The PDK used here is ASAP7 with modified .lib files: the timing, capacitance and power values were changed, while the .lef, .gds and wire RC files are unchanged. All results below are for the modified .lib, and differ from what the original PDK gives.

## config.mk

```make
export PLATFORM = asap7
export DESIGN_NAME = mux_rr_arbiter
export DESIGN_NICKNAME = d
export VERILOG_FILES = /design/src/rtl/mux_arb_pkg.sv /design/src/rtl/EightToOneMux.sv /design/src/rtl/rr_pick8.sv /design/src/rtl/mux_rr_arbiter.sv
export SDC_FILE = /design/constraint.sdc
export NUM_CORES = 1
export LEC_CHECK = 0
export BUFFER_PORTS_ARGS = -buffer_cell BUFx2_ASAP7_75t_R
export CAP_MARGIN = 0
export CELL_PAD_IN_SITES_DETAIL_PLACEMENT = 1
export CELL_PAD_IN_SITES_GLOBAL_PLACEMENT = 1
export CORE_AREA = 1 1 9.3 9.5
export CORNER = TC
export DETAILED_ROUTE_END_ITERATION = 7
export DIE_AREA = 0 0 10.3 10.5
export HOLD_SLACK_MARGIN = 2.0
export PLACE_DENSITY = 0.84
export SLEW_MARGIN = 0
export SYNTH_ARGS = -nofsm -noshare
export SYNTH_HDL_FRONTEND = slang
export SYNTH_HIERARCHICAL = 1
export SYNTH_MINIMUM_KEEP_SIZE = 0
export SYNTH_SLANG_ARGS = --single-unit
export TC_NLDM_LIB_FILES = /design/modified/asap7sc7p5t_AO_RVT_TT_nldm_211120.lib /design/modified/asap7sc7p5t_INVBUF_RVT_TT_nldm_220122.lib /design/modified/asap7sc7p5t_OA_RVT_TT_nldm_211120.lib /design/modified/asap7sc7p5t_SIMPLE_RVT_TT_nldm_211120.lib /design/modified/asap7sc7p5t_SEQ_RVT_TT_nldm_220123.lib
export TNS_END_PERCENT = 5
```

## constraint.sdc

```tcl
# times in ps, capacitances in fF
create_clock -name clk -period 502 [get_ports clk]
set_clock_uncertainty 20 [all_clocks]
set_input_delay 50.2 -clock clk [delete_from_list [all_inputs] [get_ports clk]]
set_output_delay 50.2 -clock clk [all_outputs]
set_load 2 [all_outputs]
```

## src/rtl/mux_arb_pkg.sv

```systemverilog
// Shared types and constants for the round-robin 8:1 bit-mux arbiter.
// The requester count is tied to the mux width, so these values are fixed.
package mux_arb_pkg;
  localparam int N_REQ = 8;
  localparam int SEL_W = 3;

  typedef enum logic {IDLE, GRANT} arb_state_t;

  function automatic logic [N_REQ-1:0] onehot_of(input logic [SEL_W-1:0] idx);
    logic [N_REQ-1:0] v;
    v = '0;
    v[idx] = 1'b1;
    return v;
  endfunction
endpackage

```

## src/rtl/EightToOneMux.sv

```systemverilog
// Plain 8:1 single-bit multiplexer used for the shared serial output bit.
module EightToOneMux
  import mux_arb_pkg::*;
(
  input  logic [N_REQ-1:0] input_lines,
  input  logic [SEL_W-1:0] selector_bits,
  output logic             output_line
);
  assign output_line = input_lines[selector_bits];
endmodule

```

## src/rtl/rr_pick8.sv

```systemverilog
// Combinational round-robin pick: the scan starts just after last_ptr and wraps.
// The request vector is rotated, priority-encoded, then the offset is un-rotated.
module rr_pick8
  import mux_arb_pkg::*;
(
  input  logic [N_REQ-1:0] req,
  input  logic [SEL_W-1:0] last_ptr,
  output logic             any,
  output logic [SEL_W-1:0] idx
);
  logic [SEL_W-1:0] start;
  logic [N_REQ-1:0] rot;
  logic [SEL_W-1:0] off;

  assign start = last_ptr + SEL_W'(1);

  // rot[0] is the requester with the highest priority this round
  for (genvar gi = 0; gi < N_REQ; gi++) begin : g_rot
    assign rot[gi] = req[start + SEL_W'(gi)];
  end

  always_comb begin
    off = '0;
    for (int i = N_REQ - 1; i >= 0; i--) begin
      if (rot[i]) off = SEL_W'(i);
    end
  end

  assign any = |req;
  assign idx = off + start;
endmodule

```

## src/rtl/mux_rr_arbiter.sv

```systemverilog
// Round-robin arbiter for eight requesters sharing one serial bit over valid/ready.
// A grant lasts at most HOLD_MAX accepted beats; each release costs one idle cycle.
module mux_rr_arbiter
  import mux_arb_pkg::*;
#(
  parameter int HOLD_MAX = 4
) (
  input  logic             clk,
  input  logic             rst_n,
  input  logic [N_REQ-1:0] req,
  input  logic [N_REQ-1:0] data_in,
  input  logic             out_ready,
  output logic [N_REQ-1:0] grant,
  output logic [SEL_W-1:0] sel,
  output logic             out_valid,
  output logic             out_data,
  output logic [3:0]       beat_cnt
);
  localparam logic [3:0] HOLD_LIM = 4'(HOLD_MAX);

  arb_state_t       state_q, state_d;
  logic [N_REQ-1:0] grant_q, grant_d;
  logic [SEL_W-1:0] sel_q, sel_d;
  logic [SEL_W-1:0] last_ptr_q, last_ptr_d;
  logic [3:0]       beat_cnt_q, beat_cnt_d;
  logic             out_valid_q, out_valid_d;

  logic             pick_any;
  logic [SEL_W-1:0] pick_idx;
  logic             xfer;
  logic             release_now;

  rr_pick8 u_pick (
    .req      (req),
    .last_ptr (last_ptr_q),
    .any      (pick_any),
    .idx      (pick_idx)
  );

  EightToOneMux u_mux (
    .input_lines   (data_in),
    .selector_bits (sel_q),
    .output_line   (out_data)
  );

  always_comb begin
    state_d     = state_q;
    grant_d     = grant_q;
    sel_d       = sel_q;
    last_ptr_d  = last_ptr_q;
    beat_cnt_d  = beat_cnt_q;
    out_valid_d = out_valid_q;
    xfer        = out_valid_q & out_ready;
    release_now = 1'b0;
    case (state_q)
      IDLE: begin
        if (pick_any) begin
          state_d     = GRANT;
          grant_d     = onehot_of(pick_idx);
          sel_d       = pick_idx;
          last_ptr_d  = pick_idx;
          beat_cnt_d  = '0;
          out_valid_d = 1'b1;
        end
      end
      GRANT: begin
        // A dropped request ends the grant whether or not a beat moved this cycle
        if (xfer) release_now = (beat_cnt_q + 4'd1 == HOLD_LIM) || !req[sel_q];
        else      release_now = !req[sel_q];
        if (release_now) begin
          state_d     = IDLE;
          grant_d     = '0;
          beat_cnt_d  = '0;
          out_valid_d = 1'b0;
        end else if (xfer) begin
          beat_cnt_d = beat_cnt_q + 4'd1;
        end
      end
      default: state_d = IDLE;
    endcase
  end

  always_ff @(posedge clk or negedge rst_n) begin
    if (!rst_n) begin
      state_q     <= IDLE;
      grant_q     <= '0;
      sel_q       <= '0;
      last_ptr_q  <= SEL_W'(N_REQ - 1);
      beat_cnt_q  <= '0;
      out_valid_q <= 1'b0;
    end else begin
      state_q     <= state_d;
      grant_q     <= grant_d;
      sel_q       <= sel_d;
      last_ptr_q  <= last_ptr_d;
      beat_cnt_q  <= beat_cnt_d;
      out_valid_q <= out_valid_d;
    end
  end

  assign grant     = grant_q;
  assign sel       = sel_q;
  assign out_valid = out_valid_q;
  assign beat_cnt  = beat_cnt_q;
endmodule
```

## asap7_excerpts/config.mk

```make
# Excerpt of asap7/config.mk
# The design's config.mk overrides what is set with ?=.
export DONT_USE_CELLS          = *x1p*_ASAP7* *xp*_ASAP7*
export DONT_USE_CELLS          += SDF* ICG*
export IO_PLACER_H             ?= M4
export IO_PLACER_V             ?= M5
export MIN_ROUTING_LAYER       ?= M2
export MIN_CLK_ROUTING_LAYER   ?= M4
export MAX_ROUTING_LAYER       ?= M7
```

## asap7_excerpts/tech.lef

```lef
# Excerpt of asap7/lef/asap7_tech_1x_201209.lef
LAYER M1
  TYPE ROUTING ;
  DIRECTION VERTICAL ;
  PITCH 0.036 ;
  WIDTH 0.018 ;
END M1
LAYER M2
  TYPE ROUTING ;
  DIRECTION HORIZONTAL ;
  WIDTH 0.018 ;
  PITCH 0.045 0.036 ;
END M2
LAYER M3
  TYPE ROUTING ;
  DIRECTION VERTICAL ;
  PITCH 0.036 ;
  WIDTH 0.018 ;
END M3
LAYER M4
  TYPE ROUTING ;
  DIRECTION HORIZONTAL ;
  PITCH 0.048 ;
  WIDTH 0.024 ;
END M4
LAYER M5
  TYPE ROUTING ;
  DIRECTION VERTICAL ;
  PITCH 0.048 ;
  WIDTH 0.024 ;
END M5
LAYER M6
  TYPE ROUTING ;
  DIRECTION HORIZONTAL ;
  PITCH 0.064 ;
  WIDTH 0.032 ;
END M6
LAYER M7
  TYPE ROUTING ;
  DIRECTION VERTICAL ;
  PITCH 0.064 ;
  WIDTH 0.032 ;
  TYPE ROUTING ;
  DIRECTION VERTICAL ;
END M7
# Excerpt of asap7/lef/asap7sc7p5t_28_R_1x_220121a.lef
SITE asap7sc7p5t
  CLASS CORE ;
  SIZE 0.054 BY 0.270 ;
END asap7sc7p5t
```

## asap7_excerpts/setRC.tcl

```tcl
# Excerpt of asap7/setRC.tcl
# Resistance in kohm and capacitance in fF, per um of wire. Final timing uses extracted values instead.
set_layer_rc -layer M2 -resistance 4.62311E-02 -capacitance 1.84542E-01
set_layer_rc -layer M3 -resistance 3.63251E-02 -capacitance 1.53955E-01
set_layer_rc -layer M4 -resistance 2.03083E-02 -capacitance 1.89434E-01
set_layer_rc -layer M5 -resistance 1.93005E-02 -capacitance 1.71593E-01
set_layer_rc -layer M6 -resistance 1.18619E-02 -capacitance 1.76146E-01
set_layer_rc -layer M7 -resistance 1.25311E-02 -capacitance 1.47030E-01
set_wire_rc -signal -resistance 3.23151E-02 -capacitance 1.73323E-01
set_wire_rc -clock -resistance 5.13971E-02 -capacitance 1.44549E-01
```

## asap7_excerpts/modified/cells.lib

```liberty
/* modified .lib (not the original values) */
/* An excerpt, not the whole library; the values are the modified ones that the flow read. Cells:
   for some kinds of gate, the type with the most total area after synthesis (run 1). It also covers
   part of the worst setup path after synthesis (run 1). Delay tables are given for some arcs of
   that path, cut to the rows and columns near its slews and loads. Where several tables fit an
   arc's edges, the slowest sets its delay; tables that set no delay on this path are left out. The
   other tables are samples, cut to their first index points. All files have the units and
   conditions of the first. Other cells, attributes and tables are omitted. */
/* /design/modified/asap7sc7p5t_AO_RVT_TT_nldm_211120.lib (modified) */
library (asap7sc7p5t_AO_RVT_TT_nldm_211120) {
  delay_model : table_lookup;
  capacitive_load_unit (1,ff);
  leakage_power_unit : "1pW";
  time_unit : "1ps";
  voltage_unit : "1V";
  nom_voltage : 0.7;
  lu_table_template (delay_template_7x7_x1) {
    variable_1 : input_net_transition;
    variable_2 : total_output_net_capacitance;
  }
  cell (AO211x2_ASAP7_75t_R) {
    area : 0.23328;
    leakage_power () {
      value : 195.276;
    }
    pin (Y) {
      direction : output;
      function : "(A1 * A2) + (B) + (C)";
    }
    pin (A1) {
      direction : input;
      capacitance : 0.895605;
      rise_capacitance : 0.880828;
      fall_capacitance : 0.895605;
    }
    pin (A2) {
      direction : input;
      capacitance : 0.843866;
      rise_capacitance : 0.836345;
      fall_capacitance : 0.843866;
    }
    pin (B) {
      direction : input;
      capacitance : 0.811933;
      rise_capacitance : 0.798372;
      fall_capacitance : 0.811933;
    }
    pin (C) {
      direction : input;
      capacitance : 0.85127;
      rise_capacitance : 0.85127;
      fall_capacitance : 0.849466;
    }
  }
  cell (AO32x1_ASAP7_75t_R) {
    area : 0.11664;
    pin (Y) {
      direction : output;
      function : "(A1 * A2 * A3) + (B1 * B2)";
      timing () {
        related_pin : "A2";
        timing_sense : positive_unate;
        timing_type : combinational;
        when : "(A1 * A3 * B1 * !B2)";
        cell_rise (delay_template_7x7_x1) {
          index_1 ("20, 40, 80");
          index_2 ("0.72, 1.44");
          values ( \
            "18.0623, 20.6541", \
            "20.9283, 23.5722", \
            "25.0933, 27.7655" \
          );
        }
      }
    }
    pin (A1) {
      direction : input;
      capacitance : 0.497375;
      rise_capacitance : 0.493526;
      fall_capacitance : 0.497375;
    }
    pin (A2) {
      direction : input;
      capacitance : 0.412703;
      rise_capacitance : 0.412703;
      fall_capacitance : 0.40905;
    }
    pin (A3) {
      direction : input;
      capacitance : 0.460674;
      rise_capacitance : 0.460674;
      fall_capacitance : 0.45644;
    }
    pin (B1) {
      direction : input;
      capacitance : 0.43862;
      rise_capacitance : 0.43862;
      fall_capacitance : 0.438607;
    }
    pin (B2) {
      direction : input;
      capacitance : 0.397122;
      rise_capacitance : 0.397122;
      fall_capacitance : 0.391519;
    }
  }
}
/* /design/modified/asap7sc7p5t_INVBUF_RVT_TT_nldm_220122.lib (modified) */
library (asap7sc7p5t_INVBUF_RVT_TT_nldm_211120) {
  lu_table_template (delay_template_7x7_x1) {
    variable_1 : input_net_transition;
    variable_2 : total_output_net_capacitance;
  }
  cell (BUFx6f_ASAP7_75t_R) {
    area : 0.1458;
    leakage_power () {
      value : 368.345;
    }
    pin (Y) {
      direction : output;
      function : "A";
      timing () {
        related_pin : "A";
        timing_sense : positive_unate;
        timing_type : combinational;
        cell_fall (delay_template_7x7_x1) {
          index_1 ("20, 40");
          index_2 ("5.76, 11.52");
          values ( \
            "27.4703, 31.8786", \
            "34.6347, 39.1962" \
          );
        }
      }
    }
    pin (A) {
      direction : input;
      capacitance : 1.79228;
      rise_capacitance : 1.79052;
      fall_capacitance : 1.79228;
    }
  }
  cell (INVx1_ASAP7_75t_R) {
    area : 0.04374;
    leakage_power () {
      value : 45.0197;
    }
    pin (Y) {
      direction : output;
      function : "!A";
      timing () {
        related_pin : "A";
        timing_sense : negative_unate;
        timing_type : combinational;
        cell_rise (delay_template_7x7_x1) {
          index_1 ("20, 40, 80, 160");
          index_2 ("1.44, 2.88, 5.76, 11.52, 23.04");
          values ( \
            "15.574, 21.5879, 33.1067, 56.1426, 102.516", \
            "21.1126, 28.8008, 40.7611, 63.7633, 109.954", \
            "28.6858, 39.5155, 55.406, 79.5123, 125.491", \
            "39.0708, 54.1222, 76.2662, 108.222, 157.087" \
          );
        }
      }
    }
    pin (A) {
      direction : input;
      capacitance : 0.619928;
      rise_capacitance : 0.619928;
      fall_capacitance : 0.619647;
    }
  }
}
/* /design/modified/asap7sc7p5t_OA_RVT_TT_nldm_211120.lib (modified) */
library (asap7sc7p5t_OA_RVT_TT_nldm_211120) {
  lu_table_template (delay_template_7x7_x1) {
    variable_1 : input_net_transition;
    variable_2 : total_output_net_capacitance;
  }
  power_lut_template (power_template_7x7_x1) {
    variable_1 : input_transition_time;
    variable_2 : total_output_net_capacitance;
  }
  cell (OA211x2_ASAP7_75t_R) {
    area : 0.11664;
    leakage_power () {
      value : 152.108;
    }
    pin (Y) {
      direction : output;
      function : "(A1 * B * C) + (A2 * B * C)";
      timing () {
        related_pin : "C";
        timing_sense : positive_unate;
        timing_type : combinational;
        when : "(A1 * A2 * B)";
        cell_fall (delay_template_7x7_x1) {
          index_1 ("5, 10, 20");
          index_2 ("2.88, 5.76, 11.52");
          values ( \
            "30.3849, 35.1616, 43.0607", \
            "31.6175, 36.3832, 44.2849", \
            "34.1718, 38.9153, 46.8939" \
          );
        }
      }
      internal_power () {
        related_pin : "C";
        when : "(!A1 * A2 * B)";
        rise_power (power_template_7x7_x1) {
          index_1 ("5, 10, 20");
          index_2 ("1.44, 2.88, 5.76");
          values ( \
            "0.235362, 0.243093, 0.25297", \
            "0.232897, 0.240802, 0.251358", \
            "0.231141, 0.23844, 0.248361" \
          );
        }
      }
    }
    pin (A1) {
      direction : input;
      capacitance : 0.658924;
      rise_capacitance : 0.652216;
      fall_capacitance : 0.658924;
    }
    pin (A2) {
      direction : input;
      capacitance : 0.697826;
      rise_capacitance : 0.697479;
      fall_capacitance : 0.697826;
    }
    pin (B) {
      direction : input;
      capacitance : 0.531646;
      rise_capacitance : 0.531646;
      fall_capacitance : 0.523191;
    }
    pin (C) {
      direction : input;
      capacitance : 0.546013;
      rise_capacitance : 0.546013;
      fall_capacitance : 0.534406;
    }
  }
}
/* /design/modified/asap7sc7p5t_SIMPLE_RVT_TT_nldm_211120.lib (modified) */
library (asap7sc7p5t_SIMPLE_RVT_TT_nldm_211120) {
  lu_table_template (delay_template_7x7_x1) {
    variable_1 : input_net_transition;
    variable_2 : total_output_net_capacitance;
  }
  power_lut_template (power_template_7x7_x1) {
    variable_1 : input_transition_time;
    variable_2 : total_output_net_capacitance;
  }
  cell (AND2x2_ASAP7_75t_R) {
    area : 0.08748;
    leakage_power () {
      value : 91.3695;
    }
    pin (Y) {
      direction : output;
      function : "(A * B)";
      timing () {
        related_pin : "A";
        timing_sense : positive_unate;
        timing_type : combinational;
        cell_rise (delay_template_7x7_x1) {
          index_1 ("5, 10");
          index_2 ("1.44, 2.88, 5.76");
          values ( \
            "21.5838, 25.5638, 32.4787", \
            "22.9292, 26.8972, 33.8388" \
          );
        }
      }
    }
    pin (A) {
      direction : input;
      capacitance : 0.589658;
      rise_capacitance : 0.589658;
      fall_capacitance : 0.573526;
    }
    pin (B) {
      direction : input;
      capacitance : 0.642113;
      rise_capacitance : 0.64175;
      fall_capacitance : 0.642113;
    }
  }
  cell (FAx1_ASAP7_75t_R) {
    area : 0.20412;
    leakage_power () {
      value : 165.507;
    }
    pin (CON) {
      direction : output;
      function : "(!A * !B) + (!A * !CI) + (!B * !CI)";
    }
    pin (SN) {
      direction : output;
      function : "(A * B * !CI) + (A * !B * CI) + (!A * B * CI) + (!A * !B * !CI)";
      timing () {
        related_pin : "B";
        timing_sense : non_unate;
        timing_type : combinational;
        cell_fall (delay_template_7x7_x1) {
          index_1 ("10, 20");
          index_2 ("1.44, 2.88, 5.76");
          values ( \
            "60.7732, 92.4164, 155.108", \
            "64.4714, 96.0091, 158.879" \
          );
        }
      }
    }
    pin (A) {
      direction : input;
      capacitance : 2.15581;
      rise_capacitance : 2.15148;
      fall_capacitance : 2.15581;
    }
    pin (B) {
      direction : input;
      capacitance : 2.35612;
      rise_capacitance : 2.35511;
      fall_capacitance : 2.35612;
    }
    pin (CI) {
      direction : input;
      capacitance : 1.76346;
      rise_capacitance : 1.76091;
      fall_capacitance : 1.76346;
    }
  }
  cell (NAND2x1_ASAP7_75t_R) {
    area : 0.08748;
    leakage_power () {
      value : 66.6019;
    }
    pin (Y) {
      direction : output;
      function : "(!A) + (!B)";
      timing () {
        related_pin : "A";
        timing_sense : negative_unate;
        timing_type : combinational;
        cell_rise (delay_template_7x7_x1) {
          index_1 ("5, 10");
          index_2 ("0.72, 1.44");
          values ( \
            "7.47151, 9.60574", \
            "8.7066, 10.9109" \
          );
        }
      }
      internal_power () {
        related_pin : "B";
        rise_power (power_template_7x7_x1) {
          index_1 ("5, 10");
          index_2 ("0.72, 1.44, 2.88");
          values ( \
            "0.155116, 0.161286, 0.166284", \
            "0.149014, 0.153848, 0.15944" \
          );
        }
      }
    }
    pin (A) {
      direction : input;
      capacitance : 1.109;
      rise_capacitance : 1.109;
      fall_capacitance : 1.06845;
    }
    pin (B) {
      direction : input;
      capacitance : 1.10917;
      rise_capacitance : 1.1075;
      fall_capacitance : 1.10917;
    }
  }
  cell (NOR3x1_ASAP7_75t_R) {
    area : 0.16038;
    leakage_power () {
      value : 83.3805;
    }
    pin (Y) {
      direction : output;
      function : "(!A * !B * !C)";
      timing () {
        related_pin : "A";
        timing_sense : negative_unate;
        timing_type : combinational;
        cell_rise (delay_template_7x7_x1) {
          index_1 ("5, 10");
          index_2 ("0.72, 1.44, 2.88");
          values ( \
            "7.60558, 10.0854, 14.9024", \
            "8.72338, 11.272, 16.0532" \
          );
        }
      }
    }
    pin (A) {
      direction : input;
      capacitance : 1.6448;
      rise_capacitance : 1.6448;
      fall_capacitance : 1.64095;
    }
    pin (B) {
      direction : input;
      capacitance : 1.59776;
      rise_capacitance : 1.53371;
      fall_capacitance : 1.59776;
    }
    pin (C) {
      direction : input;
      capacitance : 1.544;
      rise_capacitance : 1.47319;
      fall_capacitance : 1.544;
    }
  }
  cell (OR3x1_ASAP7_75t_R) {
    area : 0.08748;
    leakage_power () {
      value : 111.629;
    }
    pin (Y) {
      direction : output;
      function : "(A) + (B) + (C)";
      timing () {
        related_pin : "C";
        timing_sense : positive_unate;
        timing_type : combinational;
        cell_fall (delay_template_7x7_x1) {
          index_1 ("5, 10, 20");
          index_2 ("1.44, 2.88");
          values ( \
            "21.1289, 25.1098", \
            "21.8894, 25.8761", \
            "23.2854, 27.2555" \
          );
        }
      }
    }
    pin (A) {
      direction : input;
      capacitance : 0.67432;
      rise_capacitance : 0.67432;
      fall_capacitance : 0.67193;
    }
    pin (B) {
      direction : input;
      capacitance : 0.630491;
      rise_capacitance : 0.617587;
      fall_capacitance : 0.630491;
    }
    pin (C) {
      direction : input;
      capacitance : 0.630817;
      rise_capacitance : 0.616709;
      fall_capacitance : 0.630817;
    }
  }
  cell (TIEHIx1_ASAP7_75t_R) {
    area : 0.04374;
    leakage_power () {
      value : 0.982053;
    }
    pin (H) {
      direction : output;
      function : "1";
    }
  }
  cell (XNOR2x2_ASAP7_75t_R) {
    area : 0.16038;
    leakage_power () {
      value : 165.576;
    }
    pin (Y) {
      direction : output;
      function : "(A * B) + (!A * !B)";
      timing () {
        related_pin : "A";
        timing_sense : positive_unate;
        timing_type : combinational;
        when : "B";
        cell_rise (delay_template_7x7_x1) {
          index_1 ("5, 10, 20");
          index_2 ("1.44, 2.88");
          values ( \
            "20.3331, 23.7646", \
            "21.4052, 24.8363", \
            "23.4927, 26.9123" \
          );
        }
      }
    }
    pin (A) {
      direction : input;
      capacitance : 1.41035;
      rise_capacitance : 1.40417;
      fall_capacitance : 1.41035;
    }
    pin (B) {
      direction : input;
      capacitance : 1.3635;
      rise_capacitance : 1.3635;
      fall_capacitance : 1.21187;
    }
  }
}
/* /design/modified/asap7sc7p5t_SEQ_RVT_TT_nldm_220123.lib (modified) */
library (asap7sc7p5t_SEQ_RVT_TT_nldm_220123) {
  lu_table_template (delay_template_7x7) {
    variable_1 : input_net_transition;
    variable_2 : total_output_net_capacitance;
  }
  power_lut_template (passive_power_template_7x1) {
    variable_1 : input_transition_time;
  }
  cell (DFFASRHQNx1_ASAP7_75t_R) {
    area : 0.37908;
    leakage_power () {
      value : 196.217;
    }
    pin (QN) {
      direction : output;
      function : "IQN";
      timing () {
        related_pin : "CLK";
        timing_sense : non_unate;
        timing_type : rising_edge;
        cell_fall (delay_template_7x7) {
          index_1 ("5, 10, 20");
          index_2 ("1.44, 2.88, 5.76");
          values ( \
            "65.6903, 75.9542, 91.1292", \
            "67.6394, 77.9083, 93.0832", \
            "71.4351, 81.706, 96.8836" \
          );
        }
      }
    }
    pin (CLK) {
      direction : input;
      capacitance : 0.59714;
      rise_capacitance : 0.59714;
      fall_capacitance : 0.594814;
      internal_power () {
        when : "(!D * !RESETN * !SETN * !QN)";
        rise_power (passive_power_template_7x1) {
          index_1 ("5, 10");
          values ( \
            "0.242983, 0.240338" \
          );
        }
      }
    }
    pin (D) {
      direction : input;
      capacitance : 0.724566;
      rise_capacitance : 0.724566;
      fall_capacitance : 0.720794;
    }
    pin (RESETN) {
      direction : input;
      capacitance : 0.954329;
      rise_capacitance : 0.954329;
      fall_capacitance : 0.951148;
    }
    pin (SETN) {
      direction : input;
      capacitance : 1.39249;
      rise_capacitance : 1.38964;
      fall_capacitance : 1.39249;
    }
    ff (IQN,IQNN) {
      clear : "!SETN";
      clocked_on : "CLK";
      next_state : "!D";
      preset : "!RESETN";
    }
  }
}
```

Results with the modified .lib:
# Use of the excerpt's cells after synthesis (run 1)
# synth_cell_usage
lib_cell	n	total_area_um2
DFFASRHQNx1	20	7.582
OA211x2	18	2.100
NAND2x1	22	1.925
NOR3x1	9	1.443
INVx1	31	1.356
OR3x1	14	1.225
AO211x2	5	1.166
AO32x1	8	0.933
AND2x2	10	0.875
XNOR2x2	5	0.802
BUFx6f	5	0.729
FAx1	1	0.204
TIEHIx1	1	0.044
types not in the excerpt (30)	83	9.215
all cells	232	29.597

# Slew, load and delay along the worst setup path after synthesis (run 1)
# OpenSTA, ideal clock, no wires.
# synth_launch
kind	flip-flop to flip-flop
launch_clock_arrival_ps	0.0
# synth_arcs
lib_cell	pins	edges	input_transition_ps	output_load_fF	cell_delay_ps	out_arrival_ps
DFFASRHQNx1	CLK -> QN	rise -> fall	0.0	1.72	65.7	65.7
INVx1	A -> Y	fall -> rise	33.7	7.36	44.7	110.5
INVx3	A -> Y	rise -> fall	70.0	3.18	19.1	129.6
BUFx6f	A -> Y	fall -> fall	21.9	10.15	31.5	161.1
OA211x2	C -> Y	fall -> fall	19.2	3.46	34.9	196.0
OR3x1	C -> Y	fall -> fall	16.6	1.99	24.3	220.3
AOI211x1	A2 -> Y	fall -> rise	13.9	1.79	14.9	235.3
OA31x2	A2 -> Y	rise -> rise	24.3	0.80	22.2	257.5
AO211x2	B -> Y	rise -> rise	8.0	2.36	18.1	275.6
FAx1	B -> SN	rise -> fall	11.8	3.51	106.7	382.3
INVx1	A -> Y	fall -> rise	86.3	1.65	31.1	413.4
AO32x1	A2 -> Y	rise -> rise	36.3	0.72	20.4	433.9
# synth_capture
arrival_ps	433.9
required_ps	460.6
setup_slack_ps	26.7

Results with the modified .lib:
==> results.md, run 1 <==
* Drt drc at 0
* Required time worst endpoint at 529 ps
* Nets at 312
* Least-Margin Pin Slew at 112 ps
* Vias in the first global route at 2285
* Yosys top cell area share at 0.256
* Outcome: finished clean
* CTS Buffer Depth at 2
* FFs w/ async S/R, synth at 1.00
* DR WL M4 at 33 um
* Hold path start: out_ready
* CTS tree: built
* Highest routed layer: M5
* Std-Cell Rows at 31
* Worst r2r dst: sel[2]
* Input/output buffers at 35
* Pin count of the biggest net entering global routing at 22
* Final core occ at 0.505
* Max-cap viol count at 0
* Routed M2 length at 247 um
* Postcts setup bufs at 0
* Ys flop type: DFFASRHQNx1
* Initial DRT Pass Iterations at 2
* Final worst path period share at 0.976
* Nature of the critical path startpoint: register
* WP data arrival at 517 ps
* Pins over their slew limit at 0
* Per-cell routed wire length at 1.80 um
* F_max at 2040 MHz
* Register-to-register setup slack at 12 ps
* Hold endpoint: beat_cnt[1]
* Cts bufs inserted at 3
* Synth Cell Area at 29.6 sq um
* Via count at 2305
* Top-count cell post-synth: INVx1
* Routability cong. at 0.579
* Synthesized instance count at 232
* Clock Pin Slew Worst Setup and Hold Paths at 53 ps
* Layout area overhead at 17.9%
* Hold path depth at 5
* Final wirelength at 634 um
* Via-per-instance ratio at 6.53
* Yosys reg bits at 20
* Share of cells above drive strength 1 at 0.378
* Clock latency on the worst-skew pair at 63 ps
* CP endpoint kind: register
* Count of cell types in the netlist at 43
* H-Tree Level Count at 1
* Die Span Y at 10.5 um
* Unrepaired setup endpoints after global routing: false
* Final TNS setup at 0 ps
* Slew margin rel. at 0.651
* Root buffer cell: BUFx2
* First-pass GRT wire length at 1.07 mm
* Starting DRC count in detailed routing at 71
* Area leader, netlist: DFFASRHQNx1
* R2R depth at 12
* M3 wire length at 340 um
* Num Clock Sinks at 20
* Core ar. at 69.2 sq um
* Worst r2r src: last_ptr_q[1]
* Yosys warns at 34
* Post-DRT Antenna Nets at 0
* Area contributors post-synth: DFFASRHQNx1, OA211x2, NAND2x1
* Worst Path Max Fanout at 11
* Area of the die at 108 sq um
* Chip Width at 10.3 um
* Setup Crit Path Kind: register to register
* Final setup fails at 0
* Final hold vios at 0
* Post-synth top cells: INVx1, NAND2x1, DFFASRHQNx1
* Initial core utilization at 0.428
* Gr ovfl total at 0
* Hold crit path type: input pin to register
* Fin crit period at 490 ps
* HPWL after detailed placement at 517 um
* Synth Area per Inst at 0.128 sq um
* Antenna diodes at 0
* Sequential share of the synthesized area at 0.256
* I/O pins at 36
* Overall Global Routing Usage at 0.0732
## timing repair
item                                    4_1_cts  5_1_grt
hold buffers                                  4        0
gates resized for setup                       0        1
hold endpoints to repair                     20        0
endpoints found under the setup margin        0        1
## layout make-up
class / count / area, sq um
Sequential cell: 20 / 7.58
Tie cell: 20 / 0.875
Clock inverter: 1 / 0.0875
Tap cell: 62 / 1.81
Timing Repair Buffer: 43 / 3.25
Clock buffer: 3 / 0.219
Multi-Input combinational cell: 165 / 19.2
Inverter: 39 / 1.88
Fill cell: 512 / 34.2
## worst max-delay path by stage
| stage | startpoint | endpoint | slack (ps) | cells past startpoint |
|---|---|---|---|---|
| 2_1_floorplan | last_ptr_q[1] | grant[0] | 27 | 11 |
| 3_3_place_gp | last_ptr_q[1] | sel[2] | 31 | 12 |
| 3_5_place_dp | last_ptr_q[1] | sel[2] | 23 | 12 |
| 4_1_cts | last_ptr_q[1] | sel[2] | 12 | 12 |
| 5_1_grt | last_ptr_q[1] | sel[2] | 0.4 | 12 |
| 6_report | last_ptr_q[1] | sel[2] | 12 | 12 |
## kinds of logic after synthesis
family / Yosys count / share of synthesized area
XOR/XNOR: 8 / 0.0448
flip-flops: 20 / 0.256
buffers and inverters: 46 / 0.0936
AO/OA/AOI/OAI: 64 / 0.285
other: 1 / 0.00148
AND/OR/NAND/NOR: 92 / 0.312
adder cells (fa/ha/maj): 1 / 0.00690
## through the flow
stage | std cells | setup WS [ps] | hold slack, ps | area, sq um
3_5_place_dp | 345 | 22.9 | 42.5 | 34.3
6_report | 353 | 12.0 | 3.70 | 34.9
3_3_place_gp | 345 | 31.3 | 39.7 | 34.3
2_1_floorplan | 251 | 26.7 | 0.0657 | 30.4
5_1_grt | 353 | 0.379 | 6.68 | 34.9
4_1_cts | 353 | 12.1 | 4.94 | 34.9
## cell usage in the layout (no fill, tap or decap), types with 9 or more instances in the layout
master       count
INVx1           30
OA211x2         18
NOR3x1           9
TIEHIx1         20
DFFASRHQNx1     20
AND3x1           9
OR3x1           14
AO21x1          11
AND2x2          10
BUFx2           42
NAND2x1         22
## registers in the layout, summed over array words and instances, names as in the netlist
signal	count
last_ptr_q	3
out_valid	1
grant	8
sel	3
beat_cnt	4
state_q	1
## worst max-delay path, stage by stage, from the launching register on
cell,delay (ps)
DFFASRHQNx1,85
INVx1,52
BUFx3,54
AO211x2,26
AND3x2,37
OR2x2,18
OA31x2,21
AO211x2,18
FAx1,27
XNOR2x2,35
XNOR2x1,27
AND3x1,37
AO21x1,13
## routing by layer
metal  GRT usage  vias up
M1             -      927
M2         0.156     1274
M3         0.167       83
M4        0.0158       21
M5        0.0125        0
M6             0        0
M7             0        -
Power of run 1 is not shown: default switching activity piles up to over one toggle a cycle in this logic, so the estimate is an artifact.
==> run 2: changes to the inputs <==
Clock period 502 ps to 460 ps, I/O delays scaled along.
Results with the modified .lib:
==> run 2 against run 1 <==
  * Wire length rose by 4.9%
  * Critical path depth grew 1
  * Clock-buffer cell count stayed put
  * Sequential cell count stayed put
  * Highest routed layer unchanged
  * Sequential share of layout area is 0.56 points lower
  * Die area did not move
  * Final area grew 2.6%
  * Via count grew 4.3%
==> results.md, run 2 (same netlist as run 1, synthesis figures left out) <==
* Placed Area at 34.6 sq um (+0.77%)
* Worst Path Max Fanout at 6 (-5)
* Input/output buffers at 35 (unchanged)
* Required time worst endpoint at 487 ps (-42 ps)
* M3 wire length at 350 um (+2.9%)
* Clock Pin Slew Worst Setup and Hold Paths at 51 ps (-2 ps)
* Fin crit period at 451 ps (-38.6 ps)
* Worst r2r dst: sel[2]
* H-Tree Level Count at 1 (unchanged)
* Hold path start: req[2]
* Via-per-instance ratio at 6.64 (+1.7%)
* Setup Crit Path Kind: register to register
* WP data arrival at 479 ps (-39 ps)
* Final Cell Area at 35.8 sq um (+2.6%)
* CP endpoint kind: register
* Nets at 321 (+2.9%)
* Hold crit path type: input pin to register
* Slew margin rel. at 0.659 (+0.00858)
* Per-cell routed wire length at 1.84 um (+2.3%)
* DR WL M4 at 48 um (+45%)
* Final hold vios at 0 (unchanged)
* Gr ovfl total at 0 (unchanged)
* Unrepaired setup endpoints after global routing: true
* Die Span Y at 10.5 um (unchanged)
* Initial core utilization at 0.428 (unchanged)
* Post-DRT Antenna Nets at 0 (unchanged)
* Drt drc at 0 (unchanged)
* Least-Margin Pin Slew at 109 ps (-2.75 ps)
* Pins over their slew limit at 0 (unchanged)
* Pin count of the biggest net entering global routing at 18 (-18%)
* Chip Width at 10.3 um (unchanged)
* Std-Cell Rows at 31 (unchanged)
* Final setup fails at 0 (unchanged)
* I/O pins at 36 (unchanged)
* Worst r2r src: last_ptr_q[0]
* Register-to-register setup slack at 9 ps (-3 ps)
* CTS tree: built
* Clock latency on the worst-skew pair at 63 ps (about the same)
* Num Clock Sinks at 20 (unchanged)
* Vias in the first global route at 2320 (+1.5%)
* Routability cong. at 0.568 (-1.8%)
* Outcome: finished clean
* F_max at 2220 MHz (+8.5%)
* Via count at 2405 (+4.3%)
* Share of cells above drive strength 1 at 0.407 (+0.0287)
* R2R depth at 13 (+1)
* Overall Global Routing Usage at 0.0764 (+0.00320)
* HPWL after detailed placement at 529 um (+2.2%)
* Cts bufs inserted at 3 (unchanged)
* Initial DRT Pass Iterations at 4 (+2)
* Hold path depth at 3 (-2)
* Max-cap viol count at 0 (unchanged)
* Antenna diodes at 0 (unchanged)
* Final worst path period share at 0.981 (+0.00525)
* Layout area overhead at 21.0%
* Area of the die at 108 sq um (unchanged)
* Routed M2 length at 245 um (-0.81%)
* First-pass GRT wire length at 1.09 mm (+2.0%)
* Leading cell type in the layout, fill and taps excluded: BUFx2
* Root buffer cell: BUFx2
* Nature of the critical path startpoint: register
* CTS Buffer Depth at 2 (unchanged)
* Starting DRC count in detailed routing at 74 (+4.2%)
* Final wirelength at 665 um (+4.9%)
* Commonest cells after routing, fill and taps aside: BUFx2, INVx1, NAND2x1
* Hold endpoint: state_q
* Max FFs per register at 8 (unchanged)
* Core ar. at 69.2 sq um (unchanged)
[run 2: metrics by stage]
stage | setup TNS (ps) | hold slack [ps] | setup slack (ps) | util | instances
final | 0 | 11.2 | 8.61 | 0.518 | 362
after detailed placement | 0 | 44.4 | 4.42 | 0.500 | 347
after CTS | 0 | 10.3 | 0.942 | 0.512 | 358
after floorplan | 0 | -4.13 | 0.914 | - | 251
after global placement | 0 | 43.9 | 7.96 | 0.500 | 347
after global routing | -5.55 | 10.9 | -1.61 | 0.518 | 362
[run 2: worst max-delay path, stage by stage (launching register included)]
cell and delay, ps:
DFFASRHQNx1 79, INVx2 24, BUFx6f 30, NAND2x2 10
XNOR2x1 33, AND3x2 49, OR2x2 17, OA31x2 21
AO211x2 16, FAx1 23, XNOR2x2 34, XNOR2x1 27
AND3x1 35, AO21x1 13
[run 2: cell type report]
type                    count  area [sq um]
fillers                   520          33.3
multi-input cells         165          19.2
flip-flops and latches     20          7.58
repair buffers             52          4.11
inverters                  39          1.94
well taps                  62          1.81
tie cells                  20         0.875
clock buffers               3         0.219
clock inverters             1        0.0875
[run 2: worst max path at each step]
stage                  start       end  slack (ps)  cells after the start
2_1_floorplan  last_ptr_q[1]  grant[0]         0.9                     11
3_3_place_gp   last_ptr_q[0]    sel[2]           8                     13
3_5_place_dp   last_ptr_q[0]    sel[2]           4                     13
4_1_cts        last_ptr_q[2]    sel[2]         0.9                     12
5_1_grt        last_ptr_q[0]  grant[2]          -2                     13
6_report       last_ptr_q[0]    sel[2]           9                     13
[run 2: layer usage]
metal,GRT usage,share of wire
M7,0,0
M6,0,0
M5,0.0187,0.030
M4,0.0176,0.072
M3,0.165,0.53
M2,0.167,0.37
[run 2: what timing repair did]
action / 4_1_cts / 5_1_grt
setup endpoints to repair: 7 / 8
endpoints found under the hold margin: 21 / 0
hold buffers: 5 / 0
setup buffers: 0 / 4
cloned: 2 / 0
resized for setup: 3 / 3
pin swaps: 0 / 7
Power of run 2 is left out for the same reason.
==> run 3: changes to the inputs <==
Settings changed: PLACE_DENSITY 0.84 to 0.79.
Results with the modified .lib:
==> run 3 against run 2 <==
  * Global-route usage fell by 0.091 points
  * Register-to-register slack barely moved
  * Hold slack improved by 0.27 ps
  * Critical path depth fell by 1
  * Critical path type unchanged
==> results.md, run 3 (same netlist as run 1, synthesis figures left out) <==
* Cell Chain, Critical Path: INVx2, BUFx6f, BUFx4f, OA211x2, OR3x1, AND4x1, NAND2x1, FAx1, XNOR2x2, XNOR2x1, AND3x1, AO21x1
* Overall Global Routing Usage at 0.0755 (-0.000911)
* Layout fillers at 513 (-1.3%)
* CTS Buffer Depth at 2 (unchanged)
* Setup Crit Path Kind: register to register
* Nets at 323 (+0.62%)
* Required time worst endpoint at 488 ps (about the same)
* I/O pins at 36 (unchanged)
* Per-cell routed wire length at 1.86 um (+1.1%)
* Final Non-Filler Cells at 364 (+0.55%)
* CP max stage delay at 79 ps (about the same)
* Post-route setup slack at 7.17 ps (-1.45 ps)
* Input/output buffers at 35 (unchanged)
* Root buffer cell: BUFx2
* Via count at 2401 (-0.17%)
* Via-per-instance ratio at 6.60 (-0.71%)
* Starting DRC count in detailed routing at 47 (-36%)
* First-pass GRT wire length at 1.08 mm (-1.1%)
* Nature of the critical path startpoint: register
* F_max at 2210 MHz (-0.32%)
* Die Span Y at 10.5 um (unchanged)
* Area of the die at 108 sq um (unchanged)
* Hold crit path type: input pin to register
* Leading cell type in the layout, fill and taps excluded: BUFx2
* Gr ovfl total at 0 (unchanged)
* Unrepaired setup endpoints after global routing: true
* Vias in the first global route at 2360 (+1.7%)
* Initial core utilization at 0.428 (unchanged)
* Outcome: finished clean
* Hold slack at 11.5 ps (+0.274 ps)
* Antenna diodes at 0 (unchanged)
* Chip Width at 10.3 um (unchanged)
* Routability cong. at 0.532 (-6.4%)
* Final worst path period share at 0.984 (+0.00314)
* Share of cells above drive strength 1 at 0.407 (+0.000618)
* CTS tree: built
* Initial DRT Pass Iterations at 4 (unchanged)
* H-Tree Level Count at 1 (unchanged)
* M3 wire length at 357 um (+2.0%)
* WP data arrival at 481 ps (+2 ps)
* Core ar. at 69.2 sq um (unchanged)
* Top cell family by delay on the critical path: simple AND/OR/NAND/NOR gates
* Final core occ at 0.521 (+0.00274)
* Pin count of the biggest net entering global routing at 18 (unchanged)
* Post-DRT Antenna Nets at 0 (unchanged)
* Place WS at 5.55 ps (+1.13 ps)
* Least-Margin Pin Slew at 108 ps (-1.04 ps)
* Clock Pin Slew Worst Setup and Hold Paths at 50 ps (-2 ps)
* HPWL after detailed placement at 522 um (-1.3%)
* Cell total after placement at 349 (+0.58%)
* Worst Path Max Fanout at 8 (+2)
* Final setup fails at 0 (unchanged)
* Max-cap viol count at 0 (unchanged)
* Register area at 7.58 sq um (unchanged)
* Cts bufs inserted at 3 (unchanged)
* Final hold vios at 0 (unchanged)
* CP endpoint kind: register
* Final wirelength at 676 um (+1.7%)
* DR WL M4 at 43 um (-10%)
* Drt drc at 0 (unchanged)
* Slew margin rel. at 0.662 (+0.00325)
* Clock latency on the worst-skew pair at 63 ps (about the same)
* Pins over their slew limit at 0 (unchanged)
* Commonest cells after routing, fill and taps aside: BUFx2, INVx1, NAND2x1
* Std-Cell Rows at 31 (unchanged)
* Num Clock Sinks at 20 (unchanged)
* Multi-input gate area at 19.2 sq um (unchanged)
* Fin crit period at 453 ps (+1.45 ps)
* Layout area overhead at 21.7%
* WP buf/inv at 3 (+1)
* Max FFs per register at 8 (unchanged)
* Crit path max-delay cell type: DFFASRHQNx1
* Routed M2 length at 252 um (+2.9%)
[run 3: cell count changes in the layout (fill, tap and decap cells not counted), sizes merged]
| cell | previous run | this run |
|---|---|---|
| BUF | 55 | 56 |
| INV | 40 | 41 |
[run 3: what timing repair did]
| item | CTS | global route |
|---|---|---|
| cloned | 1 | 2 |
| endpoints found under the hold margin | 20 | 1 |
| setup endpoints to repair | 6 | 8 |
| hold buffers | 4 | 1 |
| resized for setup | 2 | 6 |
| setup buffers | 1 | 2 |
| pin swaps | 0 | 5 |
[run 3: final timing paths]
kind / from / endpoint / slack (ps) / depth (start not counted)
max: last_ptr_q[0] / last_ptr_q[2] / 7 / 12
min: req[2] / state_q / 11 / 3
max reg2reg: last_ptr_q[0] / last_ptr_q[2] / 7 / 12
min reg2reg: grant[6] / grant[6] / 46 / 2
max in group asynchronous: rst_n / beat_cnt[2] / 312 / 5
min in group asynchronous: rst_n / last_ptr_q[2] / 15 / 4
[run 3: layout make-up]
type / count / share of cell area
Timing Repair inverter: 1 / 0.00121
Clock buffer: 3 / 0.00607
Tap cell: 62 / 0.0502
Tie cell: 20 / 0.0243
Timing Repair Buffer: 53 / 0.118
Multi-Input combinational cell: 165 / 0.533
Sequential cell: 20 / 0.211
Clock inverter: 1 / 0.00243
Inverter: 39 / 0.0543
[run 3: through the flow]
step                      setup TNS, ps  instance area [sq um]
after global placement                0                   34.7
after CTS                             0                   35.5
final                                 0                   36.0
after floorplan                       0                   30.5
after detailed placement              0                   34.7
after global routing              -31.6                   36.0
[run 3: routing by layer]
layer  up-vias  part of all wire  global-route usage
M3         123              0.53               0.171
M5           0             0.033              0.0176
M7           -                 0                   0
M4          26             0.064              0.0187
M2        1303              0.37               0.156
M6           0                 0                   0
M1         949                 -                   -
[run 3: worst min-delay path, stage by stage]
cell and delay (ps):
BUFx2 21, OR5x1 35, AO21x1 17
Power of run 3 is left out for the same reason.
